**src/rtl/dac_slew_sequencer.sv**
```systemverilog
// dac_slew_sequencer: slews a DAC code toward a target in bounded steps, spacing write strobes by at least MIN_GAP cycles.
module dac_slew_sequencer #(
  parameter int MIN_GAP = 8,
  parameter int CODE_W  = 12
) (
  input  logic              clk,
  input  logic              rst,
  input  logic [CODE_W-1:0] tgt_code,
  input  logic              tgt_valid,
  input  logic [CODE_W-1:0] step_size,
  input  logic [15:0]       update_div,
  input  logic              force_en,
  output logic [CODE_W-1:0] dac_out,
  output logic              dac_out_en,
  output logic              busy,
  output logic              at_target
);
  localparam int GW = $clog2(MIN_GAP + 1);
  typedef enum logic [1:0] {IDLE, SLEW, FORCE} state_t;
  state_t            st_q, st_d;
  logic [CODE_W-1:0] cur_q, cur_d, tgt_q, tgt_d, step_q, step_d, out_q, out_d;
  logic [15:0]       div_q, div_d, cnt_q, cnt_d;
  logic [GW-1:0]     gap_q, gap_d;
  logic              en_q, en_d;
  logic              gap_ok, tick, up;
  logic [CODE_W:0]   diff;
  logic [CODE_W-1:0] stepped;
  assign gap_ok  = gap_q >= GW'(MIN_GAP - 1);
  assign tick    = cnt_q >= div_q - 16'd1;
  assign up      = tgt_q > cur_q;
  assign diff    = up ? {1'b0, tgt_q} - {1'b0, cur_q} : {1'b0, cur_q} - {1'b0, tgt_q};
  // No overshoot: when the remaining distance exceeds the step, cur+/-step stays inside the code range.
  assign stepped = diff <= {1'b0, step_q} ? tgt_q : up ? cur_q + step_q : cur_q - step_q;
  always_comb begin
    st_d   = st_q;
    cur_d  = cur_q;
    tgt_d  = tgt_q;
    step_d = step_q;
    div_d  = div_q;
    out_d  = out_q;
    en_d   = 1'b0;
    cnt_d  = &cnt_q ? cnt_q : cnt_q + 16'd1;
    if (st_q == SLEW && tick && gap_ok) begin
      cur_d = stepped;
      out_d = stepped;
      en_d  = 1'b1;
      cnt_d = '0;
      st_d  = stepped == tgt_q ? IDLE : SLEW;
    end else if (st_q == FORCE && gap_ok) begin
      cur_d = tgt_q;
      out_d = tgt_q;
      en_d  = 1'b1;
      st_d  = IDLE;
    end
    // A new request is applied after any coincident tick, so that tick still uses the old target.
    if (tgt_valid) begin
      tgt_d  = tgt_code;
      step_d = step_size == '0 ? CODE_W'(1) : step_size;
      div_d  = update_div < 16'(MIN_GAP) ? 16'(MIN_GAP) : update_div;
      if (tgt_code == cur_d) st_d = IDLE;
      else if (force_en && gap_ok && !en_d) begin
        cur_d = tgt_code;
        out_d = tgt_code;
        en_d  = 1'b1;
        st_d  = IDLE;
      end else if (force_en) st_d = FORCE;
      else begin
        st_d  = SLEW;
        cnt_d = st_q == SLEW ? cnt_d : 16'd1;
      end
    end
    gap_d = en_d ? '0 : gap_q >= GW'(MIN_GAP) ? gap_q : gap_q + GW'(1);
  end
  always_ff @(posedge clk) begin
    if (rst) begin
      st_q   <= IDLE;
      cur_q  <= '0;
      tgt_q  <= '0;
      step_q <= CODE_W'(1);
      div_q  <= 16'(MIN_GAP);
      cnt_q  <= '0;
      out_q  <= '0;
      en_q   <= 1'b0;
      gap_q  <= GW'(MIN_GAP);
    end else begin
      st_q   <= st_d;
      cur_q  <= cur_d;
      tgt_q  <= tgt_d;
      step_q <= step_d;
      div_q  <= div_d;
      cnt_q  <= cnt_d;
      out_q  <= out_d;
      en_q   <= en_d;
      gap_q  <= gap_d;
    end
  end
  assign dac_out    = out_q;
  assign dac_out_en = en_q;
  assign busy       = st_q != IDLE;
  assign at_target  = st_q == IDLE && cur_q == tgt_q;
endmodule

```
**config.mk**
```make
export PLATFORM = asap7
export DESIGN_NAME = dac_slew_sequencer
export DESIGN_NICKNAME = d
export VERILOG_FILES = /design/src/rtl/dac_slew_sequencer.sv
export SDC_FILE = /design/constraint.sdc
export NUM_CORES = 1
export LEC_CHECK = 0
export BUFFER_PORTS_ARGS = -buffer_cell BUFx2_ASAP7_75t_R
export CORE_UTILIZATION = 58
export CORNER = TC
export CTS_BUF_LIST = BUFx16f_ASAP7_75t_R
export CTS_CLUSTER_DIAMETER = 15
export CTS_CLUSTER_SIZE = 8
export DETAILED_ROUTE_END_ITERATION = 6
export PLACE_DENSITY_LB_ADDON = 0.05
export SYNTH_ARGS = -nofsm -noshare
export SYNTH_HDL_FRONTEND = slang
export SYNTH_SLANG_ARGS = --single-unit
```
**constraint.sdc**
```tcl
# times in ps, capacitances in fF
create_clock -name clk -period 1095 [get_ports clk]
set_clock_uncertainty 5 [all_clocks]
set_input_delay 328.5 -clock clk [delete_from_list [all_inputs] [get_ports clk]]
set_output_delay 328.5 -clock clk [all_outputs]
set_load 2 [all_outputs]
```
# Yosys cells after proc, flatten, opt, wreduce, memory -nomap -nowiden

Cells that the tools add are included.
W data, S select, Z words.

Bits in registers: 87
Output and inout port bits: 15
Logic and storage cells: 78

Multiplexer cells: 36
Magnitude comparators: 6
Add/subtract/negate cells: 7
Eq/ne operators: 6
Reductions and logical operators: 13

Operator list:

| kind                    | number |
|---|---|
| $mux W12                | 13 |
| $mux W16                | 8 |
| $eq A12 B12 Y1          | 3 |
| $sub A12 B12 Y13        | 2 |
| $add A16 B1 Y16 const B | 1 |
| $ge A16 B16 Y1          | 1 |
| $lt A16 B4 Y1 const B   | 1 |
| $reduce_and A16 Y1      | 1 |
| $sub A16 B1 Y16 const B | 1 |
| $le A13 B12 Y1          | 1 |
| $mux W13                | 1 |
| $add A12 B12 Y12        | 1 |
| $gt A12 B12 Y1          | 1 |
| $logic_not A12 Y1       | 1 |
| $mux W2                 | 6 |
| $sub A12 B12 Y12        | 1 |
| $mux W4                 | 2 |
| $logic_and A1 B1 Y1     | 6 |
| $mux W1                 | 6 |
| $add A4 B1 Y4 const B   | 1 |
| $ge A4 B3 Y1 const B    | 1 |
| $ge A4 B4 Y1 const B    | 1 |
| $reduce_bool A3 Y1      | 1 |
| $eq A2 B1 Y1 const B    | 1 |
| other kinds (6)         | 6 |

# Longest topological paths before layout

Gate-level depths: netlist of run 1.

Depth after elaboration: 11
Gate-level depth with buffers: 27

# Least setup slack after synthesis of run 1

No wires, ideal clock.

Path type: reg2reg
Start point: register cur_q[1]
End point: register cnt_q[8]
Slack: 193.3 ps
Data arrival time: 876.4 ps
Setup time: 20.3 ps
Buffers on the path: 3
Stages on the path, launching flop included: 27
Clock period less this slack: 901.7 ps
Data required time: 1069.7 ps
Path through: DFFHQNx1 INVx1 FAx1 INVx1 AO221x1 AND2x2 AOI221x1 BUFx2 BUFx2 AND2x2 XNOR2x2 FAx1 AND3x1 OA21x2 OR4x1 OA211x2 OR3x1 AND3x1 OR2x2 XNOR2x2 AO222x2 XOR2x2 OR5x1 OA211x2 NOR3x2 BUFx4f AND3x1

Longest elaborated chain between the ends: 8

RTL lines:

| element                                                   | line   | RTL |
|---|---|---|
| from (decl)                                               | 21     | `logic [CODE_W-1:0] cur_q, cur_d, tgt_q, tgt_d, step_q, step_d, out_q, out_d;` |
| from (signal assigned)                                    | 87     | `cur_q <= cur_d;` |
| $sub A12 B12 Y13 / $gt A12 B12 Y1 (equally long branches) | 31, 30 |  |
| $mux W13                                                  | 31     | `assign diff = up ? {1'b0, tgt_q} - {1'b0, cur_q} : {1'b0, cur_q} - {1'b0, tgt_q};` |
| $le A13 B12 Y1                                            | 33     | `assign stepped = diff <= {1'b0, step_q} ? tgt_q : up ? cur_q + step_q : cur_q - step_q;` |
| $mux W12                                                  | 33     |  |
| $mux W12 *                                                | 43     | `if (st_q == SLEW && tick && gap_ok) begin` |
| $eq A12 B12 Y1 *                                          | 60     | `if (tgt_code == cur_d) st_d = IDLE;` |
| $mux W16 *                                                | 60     |  |
| $mux W16 *                                                | 56     | `if (tgt_valid) begin` |
| to (signal assigned)                                      | 91     | `cnt_q <= cnt_d;` |
| to (decl)                                                 | 22     | `logic [15:0] div_q, div_d, cnt_q, cnt_d;` |

Mark *: on every way between the ends. The rest lies on a longest branch, timed or not.
A chain may end at the register's enable or synchronous reset.

# Worst setup path in the final report of run 1

Start point: register cur_q[1]
End point: register cur_q[7]

Longest elaborated chain between the ends: 8

RTL lines:

| element                                                   | line |
|---|---|
| $sub A12 B12 Y13 / $gt A12 B12 Y1 (equally long branches) | 31, 30 |
| $mux W13                                                  | 31 |
| $le A13 B12 Y1                                            | 33 |
| $mux W12                                                  | 33 |
| $mux W12 *                                                | 43 |
| $eq A12 B12 Y1 / $mux W12 (equally long branches)         | 60, 61 |
| $mux W12                                                  | 60 |
| $mux W12 *                                                | 56 |

Marks and branches as above.

==> impl_metrics.json, run 1 <==
{
  "clkSinkCount": 87,
  "crit_type": "register to register",
  "regToRegStartpoint": "cur_q[1]",
  "powerDensity_nw_per_um2": 3160,
  "synth_ff_type": "DFFHQNx1",
  "core_area_um2": 225,
  "syn_area_um2": 134,
  "critPathSlowestCell": "AO221x2",
  "drive_gt1_frac": 0.380,
  "grt_pass1_vias": 9102,
  "die_area_um2": 295,
  "synth_top_area_frac": 0.190,
  "cp_num_buf_inv": 3,
  "routabilityCongestion": 0.620,
  "cts_root_buf": "BUFx16f",
  "postCtsSetupRepairBufs": 0,
  "yosys.area.top_type": "DFFHQNx1",
  "grt_first_pass_wirelength_mm": 4.80,
  "fillers": 1251,
  "nets": 1174,
  "tightest_slew_ps": 200,
  "cp_data_arrival_time_ps": 1058,
  "drc": 0,
  "power.total_mw": 0.444,
  "dpl.hpwl_mm": 2.35,
  "yosys_warnings": 1,
  "wl_mm": 3.13,
  "hold_buffers": 0,
  "dr.pass1.iters": 4,
  "clk_latency_ps": 53,
  "slew_violations": 0,
  "initial_core_util": 0.596,
  "post_cts_resize_count": 0,
  "period_share": 0.932,
  "period_needed_ps": 1021,
  "holdCritStartpoint": "dac_out[11]",
  "clk_path_buf_depth": 2,
  "crit_family": "compound AO/OA/AOI/OAI gates",
  "synthArstFlopShare": 0,
  "crit_path_max_fanout": 35,
  "worstPathCellList": "INVx1 > FAx1 > INVx1 > AO221x1 > AND2x2 > AO221x2 > BUFx3 > AOI211x1 > OR4x1 > AND4x1 > AO21x1 > AO32x1 > AO31x2 > AOI21x1 > AO221x1 > XNOR2x2 > OR5x1 > OAI21x1 > NOR2x1 > OA211x2",
  "yosysSeqAreaShare": 0.190,
  "ff_latch_area_um2": 25.4,
  "rows": 55,
  "r2r-end": "cur_q[7]",
  "cp-start-kind": "register",
  "worstPathRequired_ps": 1133,
  "reg2reg_slack_ps": 74,
  "finalHoldViolCount": 0,
  "hold_class": "register to register",
  "ys_ff_latch": 87,
  "routed_via_density": 8.74,
  "h-tree-depth": 3,
  "overflow": 0,
  "drt_iter0_drc": 299,
  "vias": 10800,
  "cts_tree": "done",
  "ios": 59,
  "synth.area.top_cells": "DFFHQNx1 (19%), OA211x2 (7.9%), XNOR2x2 (7.6%)",
  "end_kind": "register",
  "syn-num-nets": 1177,
  "postSynthCellCount": 1130,
  "yosysUniqueCellTypes": 47,
  "avgSynthCellArea_um2": 0.118,
  "grt_max_degree": 45,
  "setup_viol": 0,
  "syn_to_final_growth_pct": 4.90,
  "clk_pin_slew_ps": 15,
  "wl_per_cell_um": 2.52,
  "leakage_nw": 119,
  "cts_buffers": 9,
  "cap_violations": 0,
  "postRouteAntennaNets": 0,
  "multi_input_area_um2": 97.7,
  "slew-limit-headroom": 0.374,
  "whs_endpoint": "dac_out[11]",
  "hold_depth": 2,
  "status": "completed",
  "slowest_delay_ps": 91,
  "die_w_um": 17.2,
  "max_freq_mhz": 980,
  "r2r_cells": 20,
  "fin_setup_tns_ps": 0,
  "rsz0062_at_grt": "no",
  "whs_ps": 68.5,
  "vdd_drop_max_mv": 1.37,
  "fp.dieH_um": 17.2,
  "io_buffers": 58,
  "finish.utilization": 0.625,
  "groute.usage.overall": 0.124,
  "diodes": 0
}
-- synth_stat cells (12+ instances only) --
master	count
OR3x1	53
NOR2x1	27
INVx1	95
BUFx2	76
XOR2x2	20
AO21x1	55
OA211x2	91
AND4x1	26
OAI21x1	27
DFFHQNx1	87
XNOR2x2	63
OA21x2	39
AOI21x1	14
AND3x1	57
OR2x2	29
AO221x1	27
NAND2x1	109
OR5x1	12
AO32x1	13
OR4x1	34
AND2x2	63
-- layout make-up --
class	instances	area share
tap	110	0.0229
clock inverter	6	0.00915
sequential	87	0.181
multi-input combinational	863	0.696
clock buffer	10	0.0229
inverter	96	0.0301
timing repair buffer	70	0.0376
-- through the flow --
step | setup WS [ps] | std cells | instance area [um2]
after detailed placement | 91.7 | 1226 | 136
after global routing | 44.0 | 1242 | 140
after global placement | 99.5 | 1226 | 136
after floorplan | 193 | 1130 | 134
after CTS | 90.6 | 1242 | 140
final | 74.1 | 1242 | 140
-- sequential cells by signal (all words and copies together), names as in the netlist, 2 cells and up --
signal	flops
dac_out	12
tgt_q	12
cnt_q	16
step_q	12
gap_q	4
st_q	2
div_q	16
cur_q	12
-- metal layers --
metal / routed length, um / GRT usage
M2: 1310 / 0.330
M5: 41 / 0.0174
M4: 348 / 0.0275
M6: 0 / 0
M7: 0 / 0
M3: 1440 / 0.229
-- cell families after synthesis --
kind of cell | Yosys count | share of synthesized area
xor+xnor | 84 | 0.101
fa+ha+maj | 12 | 0.0134
compound gates | 332 | 0.310
flops | 87 | 0.190
simple gates | 435 | 0.307
buf+inv | 180 | 0.0797
-- how the worst max path moves through the flow --
stage	startpoint	endpoint	slack, ps	depth (start not counted)
final	cur_q[1]	cur_q[7]	74	20
after global routing	cur_q[1]	cur_q[10]	44	20
after CTS	cur_q[1]	cur_q[7]	91	20
after detailed placement	cur_q[1]	cur_q[1]	92	20
after global placement	cur_q[1]	cur_q[1]	100	20
after floorplan	cur_q[1]	cnt_q[8]	193	26
-- power by group --
| part | switching, mW | internal (mW) |
|---|---|---|
| Sequential | 0.0114 | 0.101 |
| Combinational | 0.112 | 0.104 |
| Clock | 0.0484 | 0.0664 |
| Total | 0.172 | 0.272 |
-- layout by cell type (no fill, tap or decap), types with 3 or more instances in the layout --
cell          count
NAND2x1         109
INVx1            94
OA211x2          91
DFFHQNx1         87
XNOR2x2          63
AND2x2           63
BUFx2            58
AND3x1           57
AO21x1           55
OR3x1            53
OA21x2           39
OR4x1            34
OR2x2            29
NOR2x1           27
AO221x1          27
OAI21x1          27
AND4x1           26
XOR2x2           20
AOI21x1          14
AO32x1           13
OR5x1            12
BUFx3            12
AO22x1           11
AOI22x1          11
BUFx16f          10
NAND3x1           9
AOI211x1          9
MAJx2             9
NOR3x1            8
OA31x2            8
AOI221x1          6
AO211x2           5
AND5x1            5
AO31x2            4
OAI22x1           4
FAx1              3
CKINVDCx5p33      3
-- worst min-delay path, stage by stage, from the launching register on --
cell and delay, ps:
DFFHQNx1 51, OA211x2 26, AOI211x1 10
No activity file was read; power rests on OpenSTA's default activity.
==> run 2: changes to the inputs <==
GPL_TIMING_DRIVEN = 0   (was not set)
==> run 2 against run 1 <==
  * Clock power hardly changed
  * Utilization grew 2.3 points
  * Count of clock-buffer cells in the layout is 1 higher
  * Cell count up 5.8%
  * Hold slack improved by 0.87 ps
  * Setup slack improved by 2.3 ps
  * First-iteration DRC count increased by 10%
  * Register-to-register slack better by 2 ps
  * Total power increased by 3.3%
  * Critical path depth increased by 6
  * Combinational power grew 8%
  * Critical endpoint is now cnt_q[8]
  * Largest power group unchanged
==> impl_metrics.json, run 2 (synthesized netlist as in run 1, its figures left out) <==
{
  "core_area_um2": 225,
  "clk_latency_ps": 51,
  "vias": 11200,
  "wl_m3_mm": 1.59,
  "end_kind": "register",
  "postCtsSetupRepairBufs": 0,
  "grt_pass1_vias": 9691,
  "p_seq_frac": 0.234,
  "wl_per_cell_um": 2.56,
  "cts_root_buf": "BUFx16f",
  "leakage_nw": 126,
  "grt_first_pass_wirelength_mm": 5.11,
  "clk_path_buf_depth": 2,
  "intPower_mw": 0.283,
  "clkSinkCount": 87,
  "cts_buffers": 9,
  "io_buffers": 58,
  "r2r-end": "cnt_q[8]",
  "ff_latch_area_um2": 25.4,
  "status": "completed",
  "setup_viol": 0,
  "diodes": 0,
  "initial_core_util": 0.596,
  "clk_pin_slew_ps": 16,
  "crit_path_max_fanout": 10,
  "rsz0062_at_grt": "no",
  "slew_violations": 0,
  "finish.utilization": 0.648,
  "wl_m4_um": 397,
  "fin_setup_tns_ps": 0,
  "period_share": 0.930,
  "hold_class": "register to register",
  "h-tree-depth": 3,
  "cap_violations": 0,
  "ios": 59,
  "period_needed_ps": 1019,
  "hold_buffers": 0,
  "dpl.hpwl_mm": 2.65,
  "drive_gt1_frac": 0.416,
  "rows": 55,
  "postRouteAntennaNets": 0,
  "hold_depth": 2,
  "sw_frac_of_total": 0.381,
  "power_frac_comb": 0.508,
  "drt_iter0_drc": 330,
  "wl_mm": 3.37,
  "overflow": 0,
  "tightest_slew_ps": 117,
  "final_cell_mix": "BUFx2 (134), NAND2x1 (109), INVx1 (95)",
  "power.total_mw": 0.458,
  "critical_path.endpoint": "cnt_q[8]",
  "reg2reg_slack_ps": 76,
  "crit_type": "register to register",
  "vdd_drop_max_mv": 1.31,
  "fillers": 1243,
  "drc": 0,
  "max_freq_mhz": 982,
  "slew-limit-headroom": 0.634,
  "dr.pass1.iters": 5,
  "clkPwrFrac": 0.258,
  "cp_data_arrival_time_ps": 1050,
  "die_w_um": 17.2,
  "nets": 1246,
  "worstPathRequired_ps": 1126,
  "finalHoldViolCount": 0,
  "crit_path_start": "cur_q[1]",
  "groute.usage.overall": 0.134,
  "multi_input_area_um2": 97.7,
  "regToRegStartpoint": "cur_q[1]",
  "die_area_um2": 295,
  "routabilityCongestion": 0.618,
  "syn_to_final_growth_pct": 8.76,
  "layout_commonest_cell": "BUFx2",
  "r2r_cells": 26,
  "cp-start-kind": "register",
  "grt_max_degree": 17,
  "post_cts_resize_count": 0,
  "reg_top3": "cnt_q (16), div_q (16)",
  "powerDensity_nw_per_um2": 3150,
  "fp.dieH_um": 17.2,
  "wl_m2_mm": 1.33,
  "switching_power_mw": 0.175,
  "routed_via_density": 8.54,
  "cts_tree": "done"
}
run 2: cell types whose count changed in the layout (fill, tap and decap cells not counted), moves of 2 or more:
cell | previous run | this run
INVx6 | 0 | 2
CKINVDCx5p33 | 3 | 0
BUFx3 | 12 | 4
BUFx2 | 58 | 134
BUFx6f | 0 | 3
run 2: metal layers:
layer  global-route usage  share of wire
M7                      0              0
M6                      0              0
M5                 0.0186          0.015
M4                 0.0355           0.12
M3                  0.263           0.47
M2                  0.335           0.40
run 2: cell type report:
class                      count  area share
timing repair buffer          58      0.0291
multi-input combinational    863       0.672
sequential                    87       0.174
clock buffer                  11      0.0243
clock inverter                 5     0.00511
buffer                        84      0.0443
tap                          110      0.0221
inverter                      96      0.0290
run 2: metrics by stage:
stage | area [um2] | worst slack [ps] | hold WS [ps] | std cells
2_1_floorplan | 134 | 193 | 65.2 | 1130
3_3_place_gp | 141 | 90.5 | 68.5 | 1298
3_5_place_dp | 141 | 83.9 | 69.0 | 1298
4_1_cts | 145 | 85.8 | 69.6 | 1314
5_1_grt | 145 | 54.1 | 72.9 | 1314
6_report | 145 | 76.4 | 69.4 | 1314
run 2: power groups by stage:
stage	Clock (mW)	Combinational [mW]	Sequential [mW]
after floorplan	0	0.197	0.109
after global routing	0.122	0.240	0.107
after global placement	0	0.229	0.110
after detailed placement	0	0.229	0.110
after CTS	0.119	0.230	0.107
final	0.118	0.233	0.107
run 2: critical path, stage by stage (launching register included):
cell and delay, ps:
DFFHQNx1 88, INVx1 43, FAx1 54, INVx1 28, AO221x1 42, AND2x2 34, AOI221x1 25, BUFx2 42
BUFx2 43, AND2x2 29, XNOR2x2 36, FAx1 43, AND3x1 33, OA21x2 22, OR4x1 22, OA211x2 29
OR3x1 29, AND3x1 29, OR2x2 20, XNOR2x2 39, AO222x2 46, XOR2x2 28, OR5x1 49, OA211x2 47
NOR3x2 26, BUFx4f 33, AND3x1 27
run 2: worst min-delay path by stage:
stage	start	end	slack, ps
2_1_floorplan	cnt_q[12]	cnt_q[12]	65
3_3_place_gp	cnt_q[12]	cnt_q[12]	69
3_5_place_dp	cnt_q[12]	cnt_q[12]	69
4_1_cts	cnt_q[12]	cnt_q[12]	70
5_1_grt	cnt_q[12]	cnt_q[12]	73
6_report	dac_out[11]	dac_out[11]	69
